## config.mk

```make
export PLATFORM = ihp-sg13g2
export DESIGN_NAME = uart_tx_sched
export DESIGN_NICKNAME = d
export VERILOG_FILES = /design/src/rtl/uart_tx_sched.sv
export SDC_FILE = /design/constraint.sdc
export NUM_CORES = 1
export LEC_CHECK = 0
export ABC_AREA = 1
export BUFFER_PORTS_ARGS = -buffer_cell sg13g2_buf_2
export CAP_MARGIN = 25
export CELL_PAD_IN_SITES_DETAIL_PLACEMENT = 0
export CELL_PAD_IN_SITES_GLOBAL_PLACEMENT = 1
export CORE_ASPECT_RATIO = 2
export CORE_MARGIN = 22
export CORE_UTILIZATION = 36
export CTS_CLUSTER_SIZE = 8
export DETAILED_ROUTE_END_ITERATION = 12
export PLACE_DENSITY = 0.84
export REMOVE_ABC_BUFFERS = 1
export SLEW_MARGIN = 30
export SYNTH_ARGS = -nofsm -noshare
export SYNTH_HDL_FRONTEND = slang
export SYNTH_SLANG_ARGS = --single-unit
```

## constraint.sdc

```tcl
create_clock -name CLK -period 1.9 [get_ports CLK]
set_input_delay 0.095 -clock CLK [delete_from_list [all_inputs] [get_ports CLK]]
set_output_delay 0.095 -clock CLK [all_outputs]
set_load 0.05 [all_outputs]
```

## src/rtl/uart_tx_sched.sv

```systemverilog
// uart_tx_sched
// Shares one UART TX fifo between NREQ requesters (round-robin push side)
// and drains it into the UART serializer through a START/BUSY handshake.
// Also owns flush sequencing and the completed-byte counter.
module uart_tx_sched #(
  parameter int NREQ       = 4,
  parameter int DATA_WIDTH = 8,
  parameter int BUSY_TMO   = 15,
  parameter int CNT_W      = 16
) (
  input  logic                       CLK,
  input  logic                       RESET,
  input  logic                       ENABLE,
  input  logic [NREQ-1:0]            REQ_VALID,
  input  logic [NREQ*DATA_WIDTH-1:0] REQ_DATA,
  output logic [NREQ-1:0]            REQ_READY,
  input  logic                       FLUSH_REQ,
  output logic [DATA_WIDTH-1:0]      FIFO_DATA_IN,
  output logic                       FIFO_PUSH,
  output logic                       FIFO_POP,
  output logic                       FIFO_FLUSH,
  input  logic [DATA_WIDTH-1:0]      FIFO_DATA_OUT,
  input  logic                       FIFO_FULL,
  input  logic                       FIFO_EMPTY,
  output logic [DATA_WIDTH-1:0]      TX_DATA,
  output logic                       TX_START,
  input  logic                       TX_BUSY,
  output logic                       TX_ERR,
  output logic [CNT_W-1:0]           TX_COUNT,
  output logic                       IDLE
);

  localparam int PTR_W = $clog2(NREQ);
  localparam int TMR_W = $clog2(BUSY_TMO + 1);

  typedef enum logic [1:0] {
    S_IDLE,
    S_START,
    S_WAIT_BUSY,
    S_WAIT_DONE
  } state_t;

  state_t                  r_state;
  state_t                  w_next;
  logic [PTR_W-1:0]        r_ptr;
  logic [TMR_W-1:0]        r_timer;
  logic [CNT_W-1:0]        r_count;
  logic [DATA_WIDTH-1:0]   r_tx_data;

  logic                    w_en;
  logic                    w_found;
  logic [PTR_W-1:0]        w_scan_idx;
  logic [PTR_W-1:0]        w_gnt_idx;
  logic                    w_grant;
  logic                    w_pop;
  logic                    w_tx_start;
  logic                    w_tx_err;
  logic                    w_done;

  // Everything except TX_COUNT behaves as if in reset while RESET or !ENABLE.
  assign w_en = ENABLE && !RESET;

  // Round-robin search: start at r_ptr, wrap explicitly at NREQ-1.
  always_comb begin
    w_found    = 1'b0;
    w_gnt_idx  = '0;
    w_scan_idx = r_ptr;
    for (int i = 0; i < NREQ; i++) begin
      if (!w_found && REQ_VALID[w_scan_idx]) begin
        w_found   = 1'b1;
        w_gnt_idx = w_scan_idx;
      end
      w_scan_idx = (w_scan_idx == PTR_W'(NREQ - 1)) ? '0 : w_scan_idx + 1'b1;
    end
  end

  // A full fifo still takes a push in the same cycle it is popped; flush wins.
  assign w_grant = w_en && !FLUSH_REQ && w_found && (!FIFO_FULL || w_pop);

  // Decode the winning index into the one-hot accept and the fifo write byte.
  always_comb begin
    REQ_READY    = '0;
    FIFO_DATA_IN = '0;
    for (int i = 0; i < NREQ; i++) begin
      if (w_grant && (w_gnt_idx == PTR_W'(i))) begin
        REQ_READY[i] = 1'b1;
        FIFO_DATA_IN = REQ_DATA[i*DATA_WIDTH +: DATA_WIDTH];
      end
    end
  end

  // Pointer moves past the winner; untouched by flush or an idle cycle.
  always_ff @(posedge CLK) begin
    if (!w_en) begin
      r_ptr <= '0;
    end else if (w_grant) begin
      r_ptr <= (w_gnt_idx == PTR_W'(NREQ - 1)) ? '0 : w_gnt_idx + 1'b1;
    end
  end

  // Pop-side state register.
  always_ff @(posedge CLK) begin
    if (!w_en) begin
      r_state <= S_IDLE;
    end else begin
      r_state <= w_next;
    end
  end

  // Pop-side next state and handshake strobes.
  always_comb begin
    w_next     = r_state;
    w_pop      = 1'b0;
    w_tx_start = 1'b0;
    w_tx_err   = 1'b0;
    w_done     = 1'b0;
    case (r_state)
      S_IDLE: begin
        // Never pop an empty fifo: it would still advance its read pointer.
        if (w_en && !FLUSH_REQ && !FIFO_EMPTY) begin
          w_pop  = 1'b1;
          w_next = S_START;
        end
      end
      S_START: begin
        w_tx_start = w_en;
        w_next     = S_WAIT_BUSY;
      end
      S_WAIT_BUSY: begin
        if (TX_BUSY) begin
          w_next = S_WAIT_DONE;
        end else if (r_timer == TMR_W'(BUSY_TMO - 1)) begin
          // Serializer never acknowledged: drop the byte uncounted.
          w_tx_err = w_en;
          w_next   = S_IDLE;
        end
      end
      S_WAIT_DONE: begin
        if (!TX_BUSY) begin
          w_done = w_en;
          w_next = S_IDLE;
        end
      end
      default: w_next = S_IDLE;
    endcase
  end

  // BUSY wait timer: cleared in S_START, counts idle cycles in S_WAIT_BUSY.
  always_ff @(posedge CLK) begin
    if (!w_en || (r_state == S_START)) begin
      r_timer <= '0;
    end else if ((r_state == S_WAIT_BUSY) && !TX_BUSY) begin
      r_timer <= r_timer + 1'b1;
    end
  end

  // Byte handed to the serializer; captured from the fifo head on pop.
  always_ff @(posedge CLK) begin
    if (!w_en) begin
      r_tx_data <= '0;
    end else if (w_pop) begin
      r_tx_data <= FIFO_DATA_OUT;
    end
  end

  // Completed-byte counter: cleared by reset only, held while disabled.
  always_ff @(posedge CLK) begin
    if (RESET) begin
      r_count <= '0;
    end else if (w_done) begin
      r_count <= r_count + 1'b1;
    end
  end

  assign FIFO_PUSH  = w_grant;
  assign FIFO_POP   = w_pop;
  assign FIFO_FLUSH = w_en && FLUSH_REQ;
  assign TX_DATA    = r_tx_data;
  assign TX_START   = w_tx_start;
  assign TX_ERR     = w_tx_err;
  assign TX_COUNT   = r_count;
  assign IDLE       = !w_en || ((r_state == S_IDLE) && FIFO_EMPTY);

endmodule
```

# Word-level counts from Yosys, hierarchy flattened
# Cells that the tools add are included.
[classes]
n_addsub = 6
n_mul = 0
n_div = 0
magnitude_cmp = 4
eq_ne = 13
shift = 0
muxes = 41
n_bitwise = 0
n_reduce_logical = 30
[op_table]
columns = ["op", "n"]
rows = [
  ["8-bit 2-to-1 mux", 4],
  ["2-bit 2-to-1 mux", 12],
  ["1-bit 2-to-1 mux", 20],
  ["16-bit by 1-bit adder with 16-bit output (second input constant)", 1],
  ["1-bit logical AND", 15],
  ["2-bit equality test (second input constant)", 7],
  ["2-bit by 3-bit < comparator with 1-bit output (second input constant)", 4],
  ["1-bit zero test", 9],
  ["2-bit by 1-bit adder with 2-bit output (second input constant)", 4],
  ["1-bit binary-select mux with 2-bit select", 4],
  ["2-bit one-hot mux with 4 select lines", 1],
  ["4-bit by 1-bit adder with 4-bit output (second input constant)", 1],
  ["2-bit by 1-bit equality test with 1-bit output (second input constant)", 2],
  ["4-bit equality test (second input constant)", 1],
  ["2-bit zero test", 2],
  ["2-bit inequality test (second input constant)", 2],
  ["1-bit logical OR", 3],
  ["3-bit inequality test (second input constant)", 1],
  ["3-bit AND reduction", 1],
]
[word_totals]
reg_bits = 32
latch_bits = 0
mem_bits_rw = 0
romBits = 0
inputBits = 51
elab_cells = 99
memories = 0

# Logic depth before layout (Yosys ltp)
# Gate-level depths: netlist (run 1).
[depth]
ltp_word = 19
depth_mapped = 15

# Worst setup path before layout (run 1)
# No wires, ideal clock.
[synth_path]
kind = "register to output"
from = "register r_ptr[0]"
to = "output port FIFO_DATA_IN[4]"
arrival_time_ps = 1968
required_ps = 1805
setup_slack_ps = -163
path_stages_with_launch = 10
cell_sequence = "dfrbpq_1 -> buf_2 -> nand2_1 -> o21ai_1 -> nor2_2 -> a22oi_1 -> nand2_2 -> nor2_1 -> a21oi_1 -> nand2_1"
[synth_between]
elab_chain_len = 19
[synth_lines]
columns = ["element", "line", "text"]
rows = [
  ["start, declared", "45", "logic [PTR_W-1:0] r_ptr;"],
  ["start signal, assigned", "97", "r_ptr <= (w_gnt_idx == PTR_W'(NREQ - 1)) ? '0 : w_gnt_idx + 1'b1;"],
  ["branches (longest 11 deep; another with 2-bit by 1-bit adder with 2-bit output)", "--", ""],
  ["1-bit 2-to-1 mux *", "69", "if (!w_found && REQ_VALID[w_scan_idx]) begin"],
  ["1-bit logical AND * (2 in series)", "78", "assign w_grant = w_en && !FLUSH_REQ && w_found && (!FIFO_FULL || w_pop);"],
  ["via FIFO_PUSH", "19", "output logic FIFO_PUSH,"],
  ["1-bit logical AND", "85", "if (w_grant && (w_gnt_idx == PTR_W'(i))) begin"],
  ["8-bit 2-to-1 mux (3 in series)", "85", ""],
  ["8-bit 2-to-1 mux *", "85", ""],
  ["end, declared", "18", "output logic [DATA_WIDTH-1:0] FIFO_DATA_IN,"],
]
# Mark *: on every way through the listed nets, which the timed path passes. The select of a mux whose other input is x is not followed.

# Worst setup path after layout (run 1)
[layout_path]
from = "register r_ptr[0]"
to = "output port FIFO_DATA_IN[7]"
[layout_between]
elab_chain_len = 19
[layout_lines]
columns = ["element", "line"]
rows = [
  ["branches (longest 18 deep; another with 2-bit by 1-bit adder with 2-bit output)", "--"],
  ["8-bit 2-to-1 mux *", "85"],
]
# Every way passes the cells marked *. The select of a mux whose other input is x is not followed.

==> results of run 1 <==
==> worst reg2reg max path, stage by stage (launching register included) <==
cell and delay, ps:
dfrbpq_1 210, inv_2 40, nor2_2 80, nor2b_2 160, nand4_1 230, nor3_2 170, nand4_1 230, nor3_2 180
nand2_1 110, nand2b_1 60, nor2b_1 90
==> registers in the layout (all words and copies together), names as in the netlist <==
signal	cells
r_state	2
r_timer	4
TX_DATA	8
r_ptr	2
TX_COUNT	16
==> area by class of cell <==
| cell class | instances | area (sq um) | area share |
|---|---|---|---|
| tie | 32 | 232 | 0.0449 |
| multi-input combinational | 186 | 1710 | 0.330 |
| clock buffer | 9 | 131 | 0.0252 |
| sequential | 32 | 1570 | 0.304 |
| timing repair buffer | 131 | 1290 | 0.249 |
| inverter | 43 | 245 | 0.0473 |
==> power by group <==
part	switching (mW)	internal, mW
clock network	0.159	0.173
logic	0.106	0.0879
registers	0.00189	0.915
==> metrics by stage <==
stage / total power [mW] / setup TNS [ps]
floorplan: 1.02 / -3630
global placement: 1.08 / 0
detailed placement: 1.08 / 0
CTS: 1.42 / 0
global route: 1.50 / -495
finish: 1.44 / 0
==> logic make-up (layout without fill, tap and decap cells) <==
| group | Yosys count | in the layout | synth area share |
|---|---|---|---|
| other | 1 | 32 | 0.00207 |
| DFF | 32 | 32 | 0.448 |
| xor gates and xnor gates | 1 | 1 | 0.00415 |
| AOI/OAI and AO/OA | 46 | 46 | 0.122 |
| buffers and inverters | 48 | 183 | 0.0829 |
| and+or+nand+nor | 139 | 139 | 0.341 |
==> placed cells by master (no fill, tap or decap), types with 3 or more instances in the layout <==
cell type  instances
nand2b_1           5
nor2_1            26
buf_1             31
tiehi             32
buf_4             11
nor2b_2            5
nor3_1            23
o21ai_1           17
dfrbpq_1          30
nor2b_1           13
nor3_2             5
nand2_2           10
buf_2             88
a21oi_1           24
inv_1             39
nand3_1            4
nor2_2             7
and2_1             6
nand4_1            3
inv_2              3
buf_8             10
nand2_1           30
==> timing repair <==
item	4_1_cts	5_1_grt
endpoints found under the setup margin	8	11
setup buffers	6	22
pin swaps	3	10
resized for setup	8	34
==> worst paths after layout <==
kind	start	endpoint	slack, ps	cells past startpoint
worst min-delay path	RESET	TX_COUNT[5]	60	2
worst min register to register	TX_DATA[6]	TX_DATA[6]	290	2
worst max register to register	r_state[1]	TX_COUNT[15]	220	10
worst max-delay path	r_ptr[0]	FIFO_DATA_IN[7]	60	16
==> per-layer routing <==
metal | share of wire | global-route usage
Metal5 | 0 | 0
Metal4 | 0.028 | 0
Metal3 | 0.39 | 0.0835
Metal2 | 0.59 | 0.181
==> results.ini, run 1 <==
[min_path]
hold_path_class=primary input to flip-flop

[cts]
tritoncts=built
cts_inserted_buffers=9
cts_root_buf=buf_4
h-tree-depth=3
clk_pin_slew_worst_paths_ps=40
clk_latency_ps=230
postCtsHoldBufs=0
clock_path_buffers=2
clock_sinks=32

[critical_path]
critPathMaxFanout=6
path_cells=buf_1, buf_1, buf_1, buf_1, buf_1, buf_1, buf_1, nor2b_2, inv_1, nand2_1, nand2_2, nor2b_2, buf_8, a21oi_1, nand2_1, buf_8
crit_buf_inv=10
cpMostUsedCell=buf_1
worst-endpoint-arrival_ps=1740
critPathLaunchType=flip-flop
critical-path-top-delay-family=buffers and inverters
critical_path_class=flip-flop to primary output
crit_required_ps=1800
cp-end-kind=primary output
critPathMaxStageDelay_ps=220
critPathSlowestCell=dfrbpq_2

[grt]
antenna_found_initial=0
grt_remaining_overflow=0
grt.total_usage=0.0631
grt_max_degree=9
first_global_vias=1984
grt_pass1_wl_mm=13.7

[synthesis]
synthTopCellsByCount=40 x inv_1, 36 x nand2_1, 32 x dfrbpq_1, 29 x nor2_1, 26 x a21oi_1
synth_top_area_cell=dfrbpq_1
yosysMostFrequentCell=inv_1
ys_warn_count=1
yosysSeqAreaShare=0.448
yosysTopAreaCellShare=0.448
synth_seq_cells=32
syn-cell-area_sq_um=3500
yosysUniqueCellTypes=27
syn_avg_cell_area_sq_um=13.1
synth_area_leaders=dfrbpq_1 45%, nand2_1 7.5%, a21oi_1 6.7%
syn_inst=267
ys.flop_type=dfrbpq_1

[final_layout]
fin_cells=433
n_fill_cell=588
n_antenna_cell=0
drive_gt1_frac=0.335
finalInstanceArea_sq_um=5170
fin_nets=486
finish.utilization=0.546
area_delta_synth_final_pct=47.8

[route]
route.metal4.wl_um=264
drt_iter0_drc=102
wl_metal2_mm=5.63
wl_mm=9.59
wl_metal3_mm=3.69
route.detailed.drc=0
vias_per_cell=5.01
firstDrtPassIters=4
drtAntennaViolNets=0
routedWlPerCell_um=22.1
vias=2169

[job]
drv_cap=0

[placement]
globalplace.congestion=0.597
dp_slack_ps=162
dp_hpwl_mm=7.84
placed_cells=396
port_buffers=92
placed_cell_area_sq_um=4610

[floorplan]
die_x_um=114
die_area_sq_um=20900
core_sq_um=9470
initial_core_util=0.370
rows=36
fp.dieH_um=183
tap_cells=0
pin_count=93

[timing]
drv_fanout=0
fin_hold_ws_ps=57.0
hold_viol=0
setup_viol=0
period_share=0.968
min_period_ps=1840
finClkSkew_ps=4.48
layout_setup_ws_ps=60.9
fmax_mhz=544
drv_slew=0
worst_slew_pin_slew_ps=233
slew_headroom=0.907
grt_setup_unrepaired=yes

[pwr]
p_per_area_nw_per_um2=279
leakagePower_nw=291
ir_drop_mv=3.19

[status]
status=finished clean

(Power assumes the default switching activity.)
==> inputs of run 2 (changes only) <==
--- a/config.mk
+++ b/config.mk
@@ -16,7 +16,6 @@
 export CTS_CLUSTER_SIZE = 8
 export DETAILED_ROUTE_END_ITERATION = 12
 export PLACE_DENSITY = 0.84
-export REMOVE_ABC_BUFFERS = 1
 export SLEW_MARGIN = 30
 export SYNTH_ARGS = -nofsm -noshare
 export SYNTH_HDL_FRONTEND = slang
==> run 2 against run 1 <==
  * Worst hold slack better by 16 ps
  * Setup slack better by 17 ps
  * Critical path type unchanged
  * Global-route usage is 0.23 points lower
  * Count of clock-buffer cells in the layout stayed put
  * Largest cell class unchanged
  * Via count is 5.4% lower
==> results.ini, run 2 (synthesized netlist as in run 1, its figures left out) <==
[critical_path]
crit_required_ps=1800  ; about the same
critPathMaxStageDelay_ps=210  ; about the same
cp-end-kind=primary output
reg2reg_depth=10  ; unchanged
critical-path-top-delay-family=simple AND/OR/NAND/NOR gates
critPathSlowestCell=dfrbpq_2
critPathMaxFanout=8  ; +2
cpMostUsedCell=buf_8
crit_cells=14  ; -2
crit_buf_inv=4  ; -6
r2r_setup_slack_ps=240  ; +20 ps
worst-endpoint-arrival_ps=1730  ; about the same
critical_path_class=flip-flop to primary output
reg2reg_from=r_state[1]
rr_endpoint=TX_COUNT[15]
critPathLaunchType=flip-flop
path_cells=buf_8, nor2_1, nand2b_1, o21ai_1, buf_2, nor3_2, o21ai_1, nand2_2, nor2b_2, buf_8, nand2_1, and2_1, nand2_1, buf_8

[timing]
min_period_ps=1820  ; -16.6 ps
drv_slew=0  ; unchanged
fmax_mhz=549  ; +0.91%
drv_fanout=0  ; unchanged
finClkSkew_ps=4.03  ; -0.452 ps
period_share=0.959  ; -0.00871
slew_headroom=0.914  ; +0.00690
worst_slew_pin_slew_ps=216  ; -17.3 ps
setup_viol=0  ; unchanged
tns_ps=0  ; unchanged
hold_viol=0  ; unchanged
fin_hold_ws_ps=72.9  ; +15.8 ps

[cts]
postCtsHoldBufs=0  ; unchanged
clk_latency_ps=220  ; about the same
h-tree-depth=3  ; unchanged
tritoncts=built
clock_path_buffers=2  ; unchanged
clk_pin_slew_worst_paths_ps=40  ; about the same
cts_inserted_buffers=9  ; unchanged
clock_sinks=32  ; unchanged
cts_root_buf=buf_4

[final_layout]
finalInstanceArea_sq_um=5050  ; -2.4%
largest_reg_flops=16  ; unchanged
final_cell_mix=86 x buf_2, 40 x inv_1, 32 x tiehi, 32 x nand2_1, 30 x dfrbpq_1
fin_nets=475  ; -2.3%
area_delta_synth_final_pct=44.2
n_antenna_cell=0  ; unchanged
layout_commonest_cell=buf_2
drive_gt1_frac=0.327  ; -0.00786

[grt]
first_global_vias=1952  ; -1.6%
grt_max_degree=9  ; unchanged
grt.total_usage=0.0608  ; -0.00232
antenna_found_initial=0  ; unchanged
grt_remaining_overflow=0  ; unchanged
grt_pass1_wl_mm=13.3  ; -2.8%

[min_path]
hold_path_class=primary input to flip-flop
hold_start=RESET
holdPathEnd=TX_COUNT[1]
min_path_cells=2  ; unchanged

[floorplan]
rows=36  ; unchanged
die_area_sq_um=20900  ; unchanged
die_x_um=114  ; unchanged
fp.dieH_um=183  ; unchanged
core_sq_um=9470  ; unchanged
initial_core_util=0.370  ; unchanged
tap_cells=0  ; unchanged
pin_count=93  ; unchanged

[placement]
placed_cell_area_sq_um=4610  ; -0.12%
dp_hpwl_mm=7.79  ; -0.59%
port_buffers=92  ; unchanged
globalplace.congestion=0.607  ; +1.6%

[route]
wl_metal3_mm=3.57  ; -3.4%
vias_per_cell=4.86  ; -2.9%
drtAntennaViolNets=0  ; unchanged
routedWlPerCell_um=21.8  ; -1.6%
wl_mm=9.19  ; -4.1%
drt_iter0_drc=57  ; -44%
wl_metal2_mm=5.46  ; -2.9%
route.detailed.drc=0  ; unchanged
vias=2052  ; -5.4%
firstDrtPassIters=4  ; unchanged
route.metal4.wl_um=161  ; -39%

[pwr]
leakagePower_nw=293  ; +0.62%
p_per_area_nw_per_um2=282  ; +1.1%
finalPower_mw=1.42  ; -1.3%
ir_drop_mv=2.67  ; -16%

[job]
drv_cap=0  ; unchanged

[status]
status=finished clean

-- run 2: cell type report --
cell class / count / area (sq um)
multi-input cells: 186 / 1700
repair buffers: 120 / 1180
clock buffers: 9 / 131
fillers: 613 / 4420
inverters: 43 / 243
tie cells: 32 / 232
flip-flops and latches: 32 / 1570
-- run 2: how the worst max path moves through the flow --
stage | slack, ps | to | start
CTS | 2 | FIFO_DATA_IN[1] | r_ptr[0]
floorplan | -0.2 | FIFO_DATA_IN[4] | r_ptr[0]
global route | -80 | FIFO_DATA_IN[4] | r_ptr[0]
global placement | 120 | FIFO_DATA_IN[7] | r_ptr[0]
finish | 80 | FIFO_DATA_IN[4] | r_ptr[0]
detailed placement | 110 | FIFO_DATA_IN[4] | r_ptr[0]
-- run 2: timing repair --
| item | CTS | global route |
|---|---|---|
| pin swaps | 1 | 16 |
| setup endpoints to repair | 10 | 10 |
| setup buffers | 3 | 14 |
| resized for setup | 6 | 26 |
-- run 2: power by group --
part / internal [mW] / switching, mW
Sequential: 0.916 / 0.00182
Clock: 0.173 / 0.151
Combinational: 0.0813 / 0.102
Total: 1.17 / 0.255
-- run 2: layer usage --
metal,global-route usage,share of wire,up-vias
Metal1,-,-,1159
Metal2,0.171,0.59,867
Metal3,0.0824,0.39,26
Metal4,0,0.018,0
Metal5,0,0,-
-- run 2: stage by stage --
| step | utilization | setup slack (ps) | cells |
|---|---|---|---|
| floorplan | - | -0.229 | 298 |
| global placement | 0.486 | 118 | 396 |
| detailed placement | 0.486 | 107 | 396 |
| CTS | 0.507 | 2.42 | 408 |
| global route | 0.533 | -84.6 | 422 |
| finish | 0.533 | 77.4 | 422 |
==> inputs of run 3 (changes only) <==
--- a/config.mk
+++ b/config.mk
@@ -15,6 +15,7 @@
 export CORE_UTILIZATION = 36
 export CTS_CLUSTER_SIZE = 8
 export DETAILED_ROUTE_END_ITERATION = 12
+export MAX_ROUTING_LAYER = Metal4
 export PLACE_DENSITY = 0.84
 export SLEW_MARGIN = 30
 export SYNTH_ARGS = -nofsm -noshare
==> constraint.sdc (replaced) <==
create_clock -name CLK -period 1.9 [get_ports CLK]
set_input_delay 0.19 -clock CLK [delete_from_list [all_inputs] [get_ports CLK]]
set_output_delay 0.19 -clock CLK [all_outputs]
set_load 0.05 [all_outputs]
==> run 3 against run 2 <==
  * The flow now finishes with violations (setup timing)
  * Final cell count rose by 0.24%
  * Maximum frequency fell by 5.6%
  * Worst hold slack improved by 97 ps
  * First-iteration DRC count rose by 33%
  * Clock power rose by 2%
  * Register-to-register slack improved by 30 ps
  * Via count rose by 0.63%
  * Largest power group unchanged
==> results.ini, run 3 (synthesized netlist as in run 1, its figures left out) <==
[pwr]
switching_share=0.182  ; +0.00307
internal_power_mw=1.17  ; +0.35%
p_per_area_nw_per_um2=278  ; -1.3%
leakagePower_nw=290  ; -1.1%
switchingPower_uw=261  ; +2.4%
pwr-share-clk=0.229  ; +0.002
ir_drop_mv=2.14  ; -20%
power_frac_seq=0.639  ; -0.005
comb_power_share=0.132  ; +0.003
finalPower_mw=1.43  ; +0.72%

[floorplan]
die_area_sq_um=20900  ; unchanged
pin_count=93  ; unchanged
rows=36  ; unchanged
tap_cells=0  ; unchanged
initial_core_util=0.370  ; unchanged
core_sq_um=9470  ; unchanged
die_x_um=114  ; unchanged
fp.dieH_um=183  ; unchanged

[final_layout]
drive_gt1_frac=0.348  ; +0.0205
fin_cells=423  ; +0.24%
n_fill_cell=604  ; -1.5%
layout_commonest_cell=buf_2
n_antenna_cell=0  ; unchanged
final_cell_mix=86 x buf_2, 40 x inv_1, 32 x tiehi
fin_nets=476  ; +0.21%
multi_input_area_sq_um=1720  ; +1.2%
seqCellArea_sq_um=1570  ; unchanged
largest_reg_flops=16  ; unchanged
area_delta_synth_final_pct=47.2

[timing]
finClkSkew_ps=3.83  ; -0.199 ps
fmax_mhz=518  ; -5.6%
layout_setup_ws_ps=-30.1  ; -108 ps
drv_fanout=0  ; unchanged
hold_viol=0  ; unchanged
min_period_ps=1930  ; +108 ps
drv_slew=0  ; unchanged
grt_setup_unrepaired=yes
worst_slew_pin_slew_ps=209  ; -6.44 ps
period_share=1.02  ; +0.0566
slew_headroom=0.917  ; +0.00257
setup_viol=8  ; +8
fin_hold_ws_ps=170  ; +96.6 ps
tns_ps=-129  ; -129 ps

[critical_path]
crit_required_ps=1710  ; -90 ps
cp-end-kind=primary output
worst-endpoint-arrival_ps=1740  ; about the same
path_cells=xor2_1, nand2_2, o21ai_1, buf_2, nor3_1, o21ai_1, nand2_2, nor2b_2, buf_2, a21oi_1, nand2_2, buf_8
critPathMaxStageDelay_ps=220  ; about the same
critPathLaunchType=flip-flop
cpMostUsedCell=nand2_2
critical_path_class=flip-flop to primary output
critPathSlowestCell=dfrbpq_2
critPathMaxFanout=5  ; -3

[grt]
first_global_vias=1988  ; +1.8%
grt.total_usage=0.0856  ; +0.0248
grt_remaining_overflow=0  ; unchanged
grt_pass1_wl_mm=13.3  ; unchanged
antenna_found_initial=0  ; unchanged
grt_max_degree=9  ; unchanged

[route]
drt_iter0_drc=76  ; +33%
vias_per_cell=4.88  ; +0.40%
vias=2065  ; +0.63%
drtAntennaViolNets=0  ; unchanged
routedWlPerCell_um=21.5  ; -1.3%
wl_mm=9.09  ; -1.1%
firstDrtPassIters=4  ; unchanged
route.detailed.drc=0  ; unchanged

[placement]
globalplace.congestion=0.737  ; +21%
dp_hpwl_mm=7.46  ; -4.3%
dp_slack_ps=59.1  ; -47.8 ps
port_buffers=92  ; unchanged
placed_cells=400  ; +1.0%

[cts]
tritoncts=built
clk_latency_ps=220  ; about the same
postCtsHoldBufs=0  ; unchanged
clock_sinks=32  ; unchanged
clk_pin_slew_worst_paths_ps=40  ; about the same
cts_inserted_buffers=9  ; unchanged
cts_root_buf=buf_4
clock_path_buffers=2  ; unchanged
h-tree-depth=3  ; unchanged

[status]
violations=setup timing
status=finished, violations left

[min_path]
hold_path_class=primary input to flip-flop

[job]
drv_cap=0  ; unchanged

run 3: changes by cell type in the layout (fill, tap and decap cells not counted), moves of 2 or more:
cell,before,now
nand2_1,32,26
nand2_2,8,14
buf_8,6,10
buf_4,16,14
nor2_1,28,26
nor2_2,5,7
nor3_1,22,24
nor3_2,6,4
run 3: worst paths after layout:
| kind | slack, ps | endpoint | depth (start not counted) | startpoint |
|---|---|---|---|---|
| worst max-delay path | -30 | FIFO_DATA_IN[2] | 12 | r_ptr[0] |
| worst min-delay path | 170 | r_state[1] | 3 | ENABLE |
| worst min register to register | 280 | TX_DATA[6] | 2 | TX_DATA[6] |
| worst max register to register | 270 | TX_COUNT[13] | 10 | r_state[1] |
run 3: layout make-up:
| class | instances | area share |
|---|---|---|
| Multi-Input combinational cell | 186 | 0.333 |
| Clock buffer | 9 | 0.0254 |
| Inverter | 43 | 0.0518 |
| Tie cell | 32 | 0.0451 |
| Timing Repair Buffer | 121 | 0.239 |
| Sequential cell | 32 | 0.305 |
run 3: per-stage QoR:
stage | instance area (sq um) | util
finish | 5150 | 0.544
global route | 5150 | 0.544
CTS | 5010 | 0.529
detailed placement | 4680 | 0.494
global placement | 4680 | 0.494
floorplan | 3780 | -
run 3: critical path, delay by kind of cell (launching register included):
kind,cells,cell delay [ps]
and+or+nand+nor,5,470
xor gates and xnor gates,1,200
buffers and inverters,3,340
DFF,1,220
AOI/OAI and AO/OA,3,310
run 3: power by group through the flow:
stage | Clock (mW) | Combinational, mW | Sequential [mW]
after global routing | 0.366 | 0.206 | 0.916
final | 0.328 | 0.190 | 0.917
after global placement | 0 | 0.160 | 0.927
after floorplan | 0 | 0.0919 | 0.930
after CTS | 0.342 | 0.178 | 0.917
after detailed placement | 0 | 0.161 | 0.927
run 3: repair_timing:
action,in CTS,in global routing
setup buffers,9,5
pin swaps,9,13
cloned,0,0
resized for setup,21,19
setup endpoints to repair,10,12
run 3: per-layer routing:
layer	GRT usage	wire (um)	vias up
Metal1	-	-	1165
Metal2	0.181	5580	871
Metal3	0.0780	3340	29
Metal4	0	177	0
Metal5	-	0	-
